--- src/rtl/clkdiv_pkg.sv ---
// Shared types and constants for the gated clock divider.
package clkdiv_pkg;

  typedef enum logic [1:0] {
    IDLE,
    RUN,
    DRAIN
  } state_t;

  localparam int MIN_RATIO     = 2;
  localparam int DEFAULT_WIDTH = 8;

endpackage

--- src/rtl/clkdiv_period_counter.sv ---
// Period counter for the gated clock divider: clamps the loaded ratio to at
// least MIN_RATIO, counts 0..R-1 while running and flags the wrap cycle.
module clkdiv_period_counter
  import clkdiv_pkg::*;
#(
  parameter int WIDTH = DEFAULT_WIDTH
) (
  input  logic             clk,
  input  logic             rst_n,
  input  logic             run,
  input  logic [WIDTH-1:0] ratio,
  output logic [WIDTH-1:0] eff_ratio,
  output logic [WIDTH-1:0] cnt_next,
  output logic             wrap
);

  logic [WIDTH-1:0] cnt;

  assign eff_ratio = (ratio < WIDTH'(MIN_RATIO)) ? WIDTH'(MIN_RATIO) : ratio;
  assign wrap      = (cnt == eff_ratio - WIDTH'(1));

  // Idle holds the counter at zero so the first running edge starts a period.
  assign cnt_next  = (run && !wrap) ? cnt + WIDTH'(1) : '0;

  always_ff @(posedge clk or negedge rst_n) begin
    if (!rst_n) begin
      cnt <= '0;
    end else begin
      cnt <= cnt_next;
    end
  end

endmodule

--- src/rtl/clkdiv_gate_ctrl.sv ---
// Gated, glitch-free clock divider with ratio reload handshake.
// Define CLKDIV_DUTY50_EN to add falling-edge duty correction for odd ratios.
module clkdiv_gate_ctrl
  import clkdiv_pkg::*;
#(
  parameter int WIDTH     = DEFAULT_WIDTH,
  parameter int DIV_RESET = 2
) (
  input  logic             CLK,
  input  logic             RN,
  input  logic             EN,
  input  logic             CFG_REQ,
  input  logic [WIDTH-1:0] CFG_DIV,
  output logic             CFG_ACK,
  output logic             CLKOUT,
  output logic             RUNNING
);

  state_t           state;
  state_t           state_next;
  logic [WIDTH-1:0] ratio;
  logic [WIDTH-1:0] eff_ratio;
  logic [WIDTH-1:0] cnt_next;
  logic [WIDTH-1:0] high_cnt;
  logic             wrap;
  logic             run;
  logic             load;
  logic             clkout_q;
  logic             clkout_d;

  assign run      = (state != IDLE);
  assign high_cnt = eff_ratio >> 1;

  // A ratio change only lands at a period boundary so no pulse is cut short.
  assign load = CFG_REQ && !CFG_ACK && ((state == IDLE) || wrap);

  clkdiv_period_counter #(
    .WIDTH(WIDTH)
  ) u_counter (
    .clk      (CLK),
    .rst_n    (RN),
    .run      (run),
    .ratio    (ratio),
    .eff_ratio(eff_ratio),
    .cnt_next (cnt_next),
    .wrap     (wrap)
  );

  always_ff @(posedge CLK or negedge RN) begin
    if (!RN) begin
      state <= IDLE;
    end else begin
      state <= state_next;
    end
  end

  always_comb begin
    state_next = state;
    unique case (state)
      IDLE:    state_next = EN ? RUN : IDLE;
      RUN:     state_next = EN ? RUN : DRAIN;
      DRAIN:   state_next = EN ? RUN : (wrap ? IDLE : DRAIN);
      default: state_next = IDLE;
    endcase
  end

  always_comb begin
    RUNNING  = (state == RUN) || (state == DRAIN);
    clkout_d = (state_next != IDLE) && (cnt_next < high_cnt);
  end

  always_ff @(posedge CLK or negedge RN) begin
    if (!RN) begin
      clkout_q <= 1'b0;
      CFG_ACK  <= 1'b0;
      ratio    <= WIDTH'(DIV_RESET);
    end else begin
      clkout_q <= clkout_d;
      CFG_ACK  <= load;
      if (load) begin
        ratio <= CFG_DIV;
      end
    end
  end

`ifdef CLKDIV_DUTY50_EN
  logic ext_q;

  // Holds the output high half a period past the registered fall for odd R.
  always_ff @(negedge CLK or negedge RN) begin
    if (!RN) begin
      ext_q <= 1'b0;
    end else begin
      ext_q <= clkout_q & eff_ratio[0];
    end
  end

  assign CLKOUT = clkout_q | ext_q;
`else
  assign CLKOUT = clkout_q;
`endif

endmodule

--- config.mk ---
export PLATFORM = asap7
export DESIGN_NAME = clkdiv_gate_ctrl
export DESIGN_NICKNAME = d
export VERILOG_FILES = /design/src/rtl/clkdiv_pkg.sv /design/src/rtl/clkdiv_period_counter.sv /design/src/rtl/clkdiv_gate_ctrl.sv
export SDC_FILE = /design/constraint.sdc
export NUM_CORES = 1
export LEC_CHECK = 0
export CELL_PAD_IN_SITES_DETAIL_PLACEMENT = 1
export CELL_PAD_IN_SITES_GLOBAL_PLACEMENT = 2
export CORE_ASPECT_RATIO = 0.8
export CORE_MARGIN = 2
export CORE_UTILIZATION = 40
export CORNER = TC
export DETAILED_ROUTE_END_ITERATION = 10
export DONT_BUFFER_PORTS = 1
export GPL_TIMING_DRIVEN = 1
export PLACE_DENSITY = 0.85
export SLEW_MARGIN = 20
export SYNTH_ARGS = -nofsm -noshare
export SYNTH_HDL_FRONTEND = slang
export SYNTH_SLANG_ARGS = --single-unit
--- constraint.sdc ---
# times in ps, capacitances in fF
create_clock -name CLK -period 670 [get_ports CLK]
set_input_delay 67 -clock CLK [delete_from_list [all_inputs] [get_ports CLK]]
set_output_delay 67 -clock CLK [all_outputs]
set_load 2 [all_outputs]
## Word-level counts from Yosys, hierarchy flattened

Cells that the tools add are included.

- Add/sub/neg operators: 2
- $lt $le $gt $ge: 2
- Equality and inequality tests: 3
- Muxes and demuxes: 7
- Reductions and logical operators: 11

Operators by type and width:

| kind | count |
|---|---|
| $mux W8 | 2 |
| $add A8 B1 Y8 const B | 1 |
| $eq A8 B8 Y1 | 1 |
| $lt A8 B2 Y1 const B | 1 |
| $lt A8 B7 Y1 | 1 |
| $sub A8 B1 Y8 const B | 1 |
| $mux W2 | 3 |
| $pmux W2 S3 | 1 |
| $logic_and A1 B1 Y1 | 4 |
| $reduce_bool A2 Y1 | 2 |
| $eq A2 B1 Y1 const B | 1 |
| $eq A2 B2 Y1 const B | 1 |
| $logic_not A1 Y1 | 2 |
| $logic_not A2 Y1 | 1 |
| $logic_or A1 B1 Y1 | 2 |
| $mux W1 | 1 |

- Bits in registers: 20
- Input bits: 12
- Logic and storage cells: 30

## Longest topological paths before layout

Gate-level depths: netlist (run 1).

- Depth in word-level cells: 9
- Depth in mapped cells: 13

## Modules after synthesis

From an unflattened synthesis (run 1), not the netlist that was laid out.

- Cells, all modules: 150
- Area total of the unflattened synthesis: 20.806 µm²

Modules (own cells, without submodules):

| module | times used | cells each | area each (µm²) | seq. area each (µm²) |
|---|---|---|---|---|
| clkdiv_period_counter | 1 | 84 | 11.358 | 3.033 |
| clkdiv_gate_ctrl | 1 | 66 | 9.448 | 4.549 |

## Worst setup path before layout (run 1)

OpenSTA, ideal clock, no wires.

- Path type: register -> register
- Start point: reg ratio[3]
- End point: reg ratio[7]
- Library setup time: 18.9 ps
- Data arrival time: 355.9 ps
- Slack: 295.2 ps
- Cell stages (with the launch flop): 13
- Path buffers: 4
- Period minus slack after synthesis: 374.8 ps
- Path through: DFFASRHQNx1 AND4x2 BUFx6f AOI211x1 XNOR2x1 AND2x2 AO32x1 BUFx6f AND3x1 BUFx6f BUFx6f NAND2x1 OA21x2

- Longest elaborated chain between the ends: 6

RTL lines:

| element | RTL line | text |
|---|---|---|
| from (decl) | clkdiv_gate_ctrl.sv:21 | `logic [WIDTH-1:0] ratio;` |
| from (signal assigned) | clkdiv_gate_ctrl.sv:76 | `ratio <= WIDTH'(DIV_RESET);` |
| $lt A8 B2 Y1 | clkdiv_period_counter.sv:19 | `assign eff_ratio = (ratio < WIDTH'(MIN_RATIO)) ? WIDTH'(MIN_RATIO) : ratio;` |
| $mux W8 (*) | clkdiv_period_counter.sv:19 |  |
| $sub A8 B1 Y8 (*) | clkdiv_period_counter.sv:20 | `assign wrap = (cnt == eff_ratio - WIDTH'(1));` |
| $eq A8 B8 Y1 (*) | clkdiv_period_counter.sv:20 |  |
| $logic_or A1 B1 Y1 (*) | clkdiv_gate_ctrl.sv:35 | `assign load = CFG_REQ && !CFG_ACK && ((state == IDLE) \|\| wrap);` |
| $logic_and A1 B1 Y1 (*) | clkdiv_gate_ctrl.sv:35 |  |
| named net load | clkdiv_gate_ctrl.sv:27 | `logic load;` |

The timed path passes the listed nets; every way through them passes the cells marked *.
A chain may end at the register's enable or synchronous reset.

## Worst setup path in the final report (run 1)

- Start point: reg ratio[2]
- End point: reg ratio[7]

- Longest elaborated chain between the ends: 6

RTL lines:

| element | RTL line |
|---|---|
| $lt A8 B2 Y1 | clkdiv_period_counter.sv:19 |
| $mux W8 (*) | clkdiv_period_counter.sv:19 |
| $sub A8 B1 Y8 (*) | clkdiv_period_counter.sv:20 |
| $eq A8 B8 Y1 (*) | clkdiv_period_counter.sv:20 |
| $logic_or A1 B1 Y1 (*) | clkdiv_gate_ctrl.sv:35 |
| $logic_and A1 B1 Y1 (*) | clkdiv_gate_ctrl.sv:35 |

Every way passes the cells marked *; elsewhere a longest branch is shown, timed or not.

==> run metrics, run 1 <==
port bufs=0; Syn-to-layout area delta=5.06%; Pleak=0.0139 uW; vias in the first global route=1398; largest cells by area after synthesis=DFFASRHQNx1 35%, NOR2x1 6.8%, XNOR2x2 5.9%; post-synthesis average cell area=0.138 sq um; max_slew headroom=50.5%; commonest non-fill, non-tap cell in the layout=INVx1; DR vias/cell=6.67; Placement Setup Slack=182 ps; WL M2=170 um; Slowest cell on crit path=AND3x1; Cells after Synth=159; share of cells above drive strength 1=24.4%; Data required, critical path=701 ps; Detailed Place HPWL=344 um; via count=1454; Cell Pwr Density=5290 mW/mm^2; Cell variety after synth=36; fin crit period=495 ps; RSZ-0062 raised after global routing=false; TritonCTS buffer count=3; Setup Skew=3.65 ps; simple-gate share of the synthesized area=22.2%; remaining antenna violation count=0; drt initial violations=40; WL/cell=2.00 um; largest net degree at the start of global routing=21; flop2flop setup slack=175 ps; area leader, netlist=DFFASRHQNx1; drt pass-1 iters=2; DRC=0; CTS tree=built; Worst-Skew Late Latency=47 ps; endpoint type of the worst setup path=flip-flop; Placer Congestion=0.544; final worst setup slack=175 ps; post-synthesis xor/xnor area fraction=10.3%; Clock Tree Root=BUFx2; Seq/Total Area, Yosys=34.6%; R2R cell count=7; Hold WC Path Type=input pin to flip-flop; Worst EP arrival=526 ps; crit path from=ratio[2]; Setup violations, final=0; CTS Buffer Depth=2; Post-CTS Setup Bufs=0; worst setup path category=flip-flop to flip-flop; boundary pin count=15; flops & latches, synth=20; number of placement rows=23; Die Ht=10.6 um; Worst VDD drop=0.00162 V; r2r endpoint=ratio[7]; fillers=343; Yosys top cell area share=34.6%; Crit Path Max Fanout=17; clock-pin slew on the worst setup and hold paths=34 ps; Worst Setup EP=ratio[7]; max incr delay on CP=98 ps; Core Area=51.0 sq um; final wirelength=437 um; Syn Std Cell Area=21.9 sq um; setup TNS=0 ps; Slew Viols, Final=0; Layout Nets=186; Initial Util=43.0%; FF+latch area=7.58 sq um; largest family of logic cells by synthesized area=simple AND/OR/NAND/NOR gates; first-pass GRT wire length=689 um; M4 WL post-DR=31 um; Final period util=73.9%; Max-Cap Viols=0; most frequent cells in the layout=22 x INVx1, 20 x DFFASRHQNx1, 20 x TIEHIx1; Die ar.=130 sq um; Ys Warns=1; adder-cell share of the synthesized area=0%; max frequency=2020 MHz; status=complete, no violations; crit-path cells=AND4x2, AND5x1, OAI21x1, AOI22x1, AO32x1, AND3x1, OA21x2; clk sinks=20; Worst-Margin Slew=158 ps; Die Wd=12.3 um; post-synthesis compound-gate area fraction=22.0%; gr ovfl total=0; all-layer global routing usage=4.11%; routed wl M3=217 um; Post-CTS Resized=0; area of the multi-input gates=12.0 sq um; H-Tree Depth=1; CP Launch Type=flip-flop; # diodes=0; critical register-to-register path startpoint=ratio[2]; final count of hold timing violations=0
-- Yosys cell counts --
cell type	number
OR4x1	5
AND2x2	3
AND3x4	1
AOI22x1	2
TIEHIx1	1
AO211x2	1
XNOR2x1	1
OA21x2	10
OAI21x1	3
AND4x2	1
XOR2x2	5
XNOR2x2	8
BUFx2	1
INVx1	22
AND5x1	2
AND4x1	1
BUFx3	2
DFFASRHQNx1	20
BUFx12f	1
BUFx6f	5
NAND2x1	7
NOR2x1	17
OR3x1	6
AO21x1	10
AOI21x1	2
AO22x1	1
OA33x2	1
NOR2x2	1
AOI211x1	4
OA211x2	4
AND3x1	3
OR2x2	2
OR5x1	2
BUFx4f	1
OA22x2	1
AO32x1	2
-- worst max-delay path: cells and delay by family, from the launching register on --
| kind | cells | cell delay, ps |
|---|---|---|
| flip-flops | 1 | 90 |
| AND/OR/NAND/NOR | 3 | 217 |
| AO/OA/AOI/OAI | 4 | 166 |
-- stage by stage --
step	utilization [%]	std cells	hold slack (ps)	total power (uW)	cell area, sq um
2_1_floorplan	-	178	40.3	108	22.7
3_3_place_gp	44.6	214	44.7	106	22.7
3_5_place_dp	44.6	214	44.7	106	22.7
4_1_cts	45.1	218	6.65	122	23.0
5_1_grt	45.1	218	4.36	127	23.0
6_report	45.1	218	6.81	122	23.0
-- worst min path at each step --
stage,end,cells past startpoint,from
CTS,state[1],1,EN
floorplan,ratio[1],0,RN
detailed placement,ratio[1],0,RN
global route,state[1],1,EN
finish,state[1],1,EN
global placement,ratio[1],0,RN
-- where the power goes --
group / total (uW) / leakage (uW) / switching (uW) / internal [uW]
logic: 59.5 / 0.0104 / 28.7 / 30.8
clock network: 15.4 / 0.000205 / 10.7 / 4.69
registers: 46.8 / 0.00326 / 12.0 / 34.8
-- area by class of cell --
type	count	area share [%]
Tap cell	46	5.83
Timing Repair Buffer	1	0.317
Inverter	22	4.18
Clock buffer	3	0.951
Sequential cell	20	33.0
Tie cell	20	3.80
Multi-Input combinational cell	106	52.0
-- cell families (layout without fill, tap and decap cells) --
group | after synthesis | after routing
compound gates | 41 | 41
xor+xnor | 14 | 14
buf+inv | 32 | 26
flops | 20 | 20
other cells | 1 | 20
simple gates | 51 | 51
-- sequential cells by signal, summed over array words and instances, names as in the netlist --
register       flops
ratio              8
u_counter.cnt      8
state              2
CFG_ACK            1
CLKOUT             1
-- routing by layer --
layer  global-route usage [%]  vias to the layer above  part of all wire, %
M3                       8.32                       69                   50
M7                          0                        -                    0
M1                          -                      546                    -
M5                      0.891                        0                  4.1
M4                       1.65                       15                  7.1
M2                       9.02                      824                   39
M6                          0                        0                    0
-- repair_timing --
| action | CTS | global route |
|---|---|---|
| endpoints found under the hold margin | 20 | 0 |
| hold buffers | 1 | 0 |
| endpoints found under the setup margin | 0 | 0 |
Power figures use the tool's default switching activity.
==> run 2: changes to the inputs <==
--- a/config.mk
+++ b/config.mk
@@ -5,11 +5,12 @@
 export SDC_FILE = /design/constraint.sdc
 export NUM_CORES = 1
 export LEC_CHECK = 0
+export ABC_AREA = 1
 export CELL_PAD_IN_SITES_DETAIL_PLACEMENT = 1
 export CELL_PAD_IN_SITES_GLOBAL_PLACEMENT = 2
 export CORE_ASPECT_RATIO = 0.8
 export CORE_MARGIN = 2
-export CORE_UTILIZATION = 40
+export CORE_UTILIZATION = 37
 export CORNER = TC
 export DETAILED_ROUTE_END_ITERATION = 10
 export DONT_BUFFER_PORTS = 1
==> constraint.sdc (replaced) <==
# times in ps, capacitances in fF
create_clock -name CLK -period 440 [get_ports CLK]
set_input_delay 44 -clock CLK [delete_from_list [all_inputs] [get_ports CLK]]
set_output_delay 44 -clock CLK [all_outputs]
set_load 2 [all_outputs]
==> run 2 against run 1 <==
Compared with the run above: area after synthesis grew 20%; cell count grew 41%; critical endpoint is now CLKOUT; non-clock buffer count grew 27.
==> run metrics, run 2 <==
Hold WC Path Type=input pin to flip-flop; Die Ht=11.5 um; all-layer global routing usage=4.02%; critical register-to-register path startpoint=ratio[5]; # diodes=0; boundary pin count=15; share of cells above drive strength 1=25.6%; WL/cell=1.64 um; DR vias/cell=5.69; asr flop ratio synth=100%; min-delay src=EN; commonest non-fill, non-tap cell in the layout=INVx1; r2r endpoint=CLKOUT; Slew Viols, Final=0; Slowest cell on crit path=DFFASRHQNx1; Die ar.=155 sq um; simple-gate share of the synthesized area=33.7%; drt pass-1 iters=4; Final period util=96.8%; number of placement rows=27; drt initial violations=38; Final Power=375 uW; Hold WS=3.63 ps; Worst-Skew Late Latency=51 ps; most frequent cells in the layout=35 x INVx1, 29 x NOR2x1, 27 x NAND2x1; Final Util=44.4%; Cell Pwr Density=12400 mW/mm^2; fin crit period=426 ps; Pleak=0.0200 uW; Syn Std Cell Area=26.4 sq um; max frequency=2350 MHz; Ys Warns=1; CP Launch Type=flip-flop; Worst-Margin Slew=94.5 ps; Max-Cap Viols=0; max incr delay on CP=80 ps; port bufs=0; Cells after DPL=286; Layout Nets=267; max_slew headroom=70.5%; R2R cell count=16; Detailed Place HPWL=410 um; Core Area=68.1 sq um; Yosys top cell area share=28.8%; clk sinks=20; via count=1753; clock-pin slew on the worst setup and hold paths=43 ps; Data required, critical path=473 ps; Hold Path Sink=state[1]; WL M2=224 um; non-filler cells, final=308; endpoint type of the worst setup path=flip-flop; Initial Util=38.7%; largest family of logic cells by synthesized area=simple AND/OR/NAND/NOR gates; Largest regs=ratio (8), u_counter.cnt (8), state (2); largest net degree at the start of global routing=21; DRC=0; worst setup path category=flip-flop to flip-flop; post-synthesis average cell area=0.124 sq um; Worst VDD drop=0.00234 V; Syn-to-layout area delta=14.8%; Clock Tree Root=BUFx2; flops & latches, synth=20; post-synthesis compound-gate area fraction=19.1%; adder-cell share of the synthesized area=0%; M4 WL post-DR=41 um; Cells after Synth=212; Seq/Total Area, Yosys=28.8%; first-pass GRT wire length=815 um; Setup Skew=5.96 ps; H-Tree Depth=1; Crit path max-delay family=compound AO/OA/AOI/OAI gates; CTS tree=built; cell with the most instances after synthesis=INVx1; crit-path cells=NAND2x2, NOR2x2, AOI21x1, BUFx3, NOR2x1, OAI21x1, NAND2x1, OAI21x1, NOR3x1, AOI21x1, BUFx6f, NAND2x1, OAI21x1, OR2x2, NOR2x1, AOI21x1; flop2flop setup slack=14 ps; TritonCTS buffer count=3; Die Wd=13.4 um; CTS Buffer Depth=2; vias in the first global route=1743; Setup violations, final=0; post-synthesis xor/xnor area fraction=7.30%; final wirelength=504 um; commonest cells in the netlist=35 x INVx1, 29 x NOR2x1, 28 x NAND2x1, 20 x DFFASRHQNx1, 15 x AOI21x1; remaining antenna violation count=0; top sig layer=M5; status=complete, no violations; Worst EP arrival=459 ps; largest cells by area after synthesis=DFFASRHQNx1 29%, NOR2x1 9.6%, NAND2x1 9.3%; gr ovfl total=0; Cell variety after synth=29; Placer Congestion=0.562; final count of hold timing violations=0; Main synth FF type=DFFASRHQNx1; area leader, netlist=DFFASRHQNx1; Bufs and invs on worst path=2; Crit Path Max Fanout=6; hold path depth=2; routed wl M3=228 um
run 2: cell types whose count changed after synthesis, moves of 7 or more:
cell / delta
OAI21x1: +11
NOR2x1: +12
OA21x2: -8
AOI21x1: +13
NAND2x1: +21
INVx1: +13
NAND3x1: +7
run 2: metrics by stage:
step | cell area, sq um | TNS, ps | setup slack (ps)
floorplan | 27.2 | 0 | 12.5
global placement | 28.4 | 0 | 10.3
detailed placement | 28.4 | -0.149 | -0.149
CTS | 29.6 | 0 | 1.62
global route | 30.3 | -0.897 | -0.897
finish | 30.3 | 0 | 14.0
run 2: worst max-delay path by stage:
stage | to | from | slack, ps | cells after the start
2_1_floorplan | ratio[6] | ratio[4] | 12 | 16
3_3_place_gp | CLKOUT | ratio[5] | 10 | 14
3_5_place_dp | CLKOUT | ratio[5] | -0.1 | 14
4_1_cts | CLKOUT | ratio[4] | 2 | 14
5_1_grt | CLKOUT | ratio[5] | -0.9 | 16
6_report | CLKOUT | ratio[5] | 14 | 16
run 2: area by class of cell:
type / instances / area, sq um
inverters: 37 / 1.68
tie cells: 20 / 0.875
fillers: 490 / 37.8
clock inverters: 1 / 0.0729
multi-input cells: 145 / 15.9
repair buffers: 28 / 2.35
clock buffers: 3 / 0.219
well taps: 54 / 1.57
flip-flops and latches: 20 / 7.58
run 2: logic make-up (layout without fill, tap and decap cells):
| kind of cell | Yosys count | in the layout |
|---|---|---|
| AO/OA/AOI/OAI | 45 | 45 |
| XOR/XNOR | 12 | 12 |
| buffers and inverters | 46 | 69 |
| flip-flops | 20 | 20 |
| other | 1 | 20 |
| AND/OR/NAND/NOR | 88 | 88 |
run 2: timing repair:
action	in CTS	in global routing
pin swaps	0	6
hold endpoints to repair	29	0
setup buffers	1	6
hold buffers	11	0
resized for setup	0	1
endpoints found under the setup margin	1	1
run 2: power breakdown:
part	switching, uW	internal (uW)	total [uW]	leakage [uW]
combinational	155	111	266	0.0165
clock	19.4	8.06	27.5	0.000281
sequential	18.1	62.9	81.1	0.00322
run 2: layer usage:
metal	GRT usage, %	vias up
M1	-	719
M2	9.53	979
M3	7.28	50
M4	2.06	5
M5	0.779	0
M6	0	0
M7	0	-
==> run 3: changes to the inputs <==
--- a/config.mk
+++ b/config.mk
@@ -6,16 +6,16 @@
 export NUM_CORES = 1
 export LEC_CHECK = 0
 export ABC_AREA = 1
+export BUFFER_PORTS_ARGS = -buffer_cell BUFx2_ASAP7_75t_R
 export CELL_PAD_IN_SITES_DETAIL_PLACEMENT = 1
 export CELL_PAD_IN_SITES_GLOBAL_PLACEMENT = 2
 export CORE_ASPECT_RATIO = 0.8
 export CORE_MARGIN = 2
-export CORE_UTILIZATION = 37
+export CORE_UTILIZATION = 30
 export CORNER = TC
 export DETAILED_ROUTE_END_ITERATION = 10
-export DONT_BUFFER_PORTS = 1
 export GPL_TIMING_DRIVEN = 1
-export PLACE_DENSITY = 0.85
+export PLACE_DENSITY = 0.75
 export SLEW_MARGIN = 20
 export SYNTH_ARGS = -nofsm -noshare
 export SYNTH_HDL_FRONTEND = slang
==> run 3 against run 2 <==
Compared with the run above: hold slack improved by 2.8 ps; register-to-register slack better by 8 ps; clock power fell by 2%; non-clock buffer count is 7 higher; via count is 0.68% lower; critical path depth is 1 lower; utilization fell by 7.8 points; global-route usage decreased by 0.50 points; first-iteration DRC count rose by 11%; critical endpoint unchanged.
==> run metrics, run 3 (synthesis results as in run 2) <==
first-pass GRT wire length=813 um; final count of hold timing violations=0; Worst VDD drop=0.00274 V; H-Tree Depth=1; setup TNS=0 ps; via count=1741; CTS tree=built; Syn-to-layout area delta=17.3%; RSZ-0062 raised after global routing=false; Final period util=95.0%; boundary pin count=15; Final Util=36.6%; Clock Tree Root=BUFx2; Initial Util=31.2%; commonest non-fill, non-tap cell in the layout=INVx1; Layout Nets=274; DRC=0; Final Power=382 uW; Setup Skew=4.91 ps; Crit Path Max Fanout=6; # diodes=0; endpoint type of the worst setup path=flip-flop; Largest regs=ratio (8), u_counter.cnt (8), state (2); final wirelength=501 um; status=complete, no violations; Placer Congestion=0.550; Slew Viols, Final=0; WL/cell=1.56 um; clock-pin slew on the worst setup and hold paths=40 ps; CTS Buffer Depth=2; TritonCTS buffer count=3; drt initial violations=42; Hold WC Path Type=input pin to flip-flop; drt pass-1 iters=2; worst setup path category=flip-flop to flip-flop; Worst EP arrival=454 ps; Die ar.=179 sq um; gr ovfl total=0; all-layer global routing usage=3.52%; Data required, critical path=476 ps; clk sinks=20; Worst-Margin Slew=92.0 ps; fin crit period=418 ps; largest net degree at the start of global routing=21; vias in the first global route=1688; Post-CTS Resized=0; Max-Cap Viols=0; most frequent cells in the layout=35 x INVx1, 29 x NOR2x1, 28 x NAND2x1; final worst setup slack=22.2 ps; Cell Pwr Density=12400 mW/mm^2; Detailed Place HPWL=419 um; number of placement rows=30; remaining antenna violation count=0; Core Area=84.4 sq um; fillers=539; Hold WS=6.41 ps; CP Launch Type=flip-flop; Setup violations, final=0; DR vias/cell=5.42; max frequency=2390 MHz; max_slew headroom=71.3%; Placement Setup Slack=-8.05 ps; Worst-Skew Late Latency=50 ps; Die Ht=12.4 um; port bufs=14; Pleak=0.0205 uW; Die Wd=14.5 um; share of cells above drive strength 1=27.2%
run 3: final timing paths:
kind / startpoint / to / slack (ps) / depth (start not counted)
max in group asynchronous: RN / ratio[1] / 376 / 2
hold reg to reg: state[1] / state[0] / 82 / 1
min in group asynchronous: RN / ratio[6] / 14 / 2
hold / removal: CFG_DIV[3] / ratio[3] / 6 / 2
setup reg to reg: ratio[7] / CLKOUT / 22 / 15
setup / recovery: ratio[7] / CLKOUT / 22 / 15
run 3: worst max-delay path: stages, from the launching register on:
cell and delay (ps):
DFFASRHQNx1 68, BUFx3 29, AND2x2 23, NAND2x1 15
AND4x1 35, NAND2x1 20, NAND2x1 24, AOI21x1 21
INVx1 16, AOI21x1 12, AOI21x1 33, NAND2x1 30
XOR2x2 36, NAND2x1 14, NOR2x1 14, AOI21x1 12
run 3: area by class of cell:
class                           count  area (sq um)  area share, %
Sequential cell                    20          7.58           24.5
Timing Repair Buffer               35          2.90           9.38
Clock buffer                        3         0.219          0.707
Tap cell                           60          1.75           5.66
Tie cell                           20         0.875           2.83
Multi-Input combinational cell    145          15.8           51.2
Clock inverter                      1        0.0729          0.236
Inverter                           37          1.68           5.42
run 3: where the power goes:
| part | switching [uW] | internal (uW) |
|---|---|---|
| sequential | 18.5 | 63.0 |
| clock | 18.8 | 8.06 |
| combinational | 157 | 117 |
run 3: per-layer routing:
layer	vias up	part of all wire, %	track usage [%]	wire length (um)
M1	733	-	-	-
M2	970	49	8.84	244
M3	31	44	6.30	221
M4	7	6.0	1.61	30
M5	0	0.80	0.366	4
M6	0	0	0	0
M7	-	0	0	0
run 3: what timing repair did:
item	4_1_cts	5_1_grt
hold endpoints to repair	11	0
setup endpoints to repair	8	9
setup buffers	2	8
pin swaps	1	2
gates cloned	0	0
hold buffers	1	0
run 3: metrics by stage:
step / area (sq um) / cells
after floorplan: 27.2 / 231
after global placement: 29.6 / 306
after detailed placement: 29.6 / 306
after CTS: 30.2 / 313
after global routing: 30.9 / 321
final: 30.9 / 321
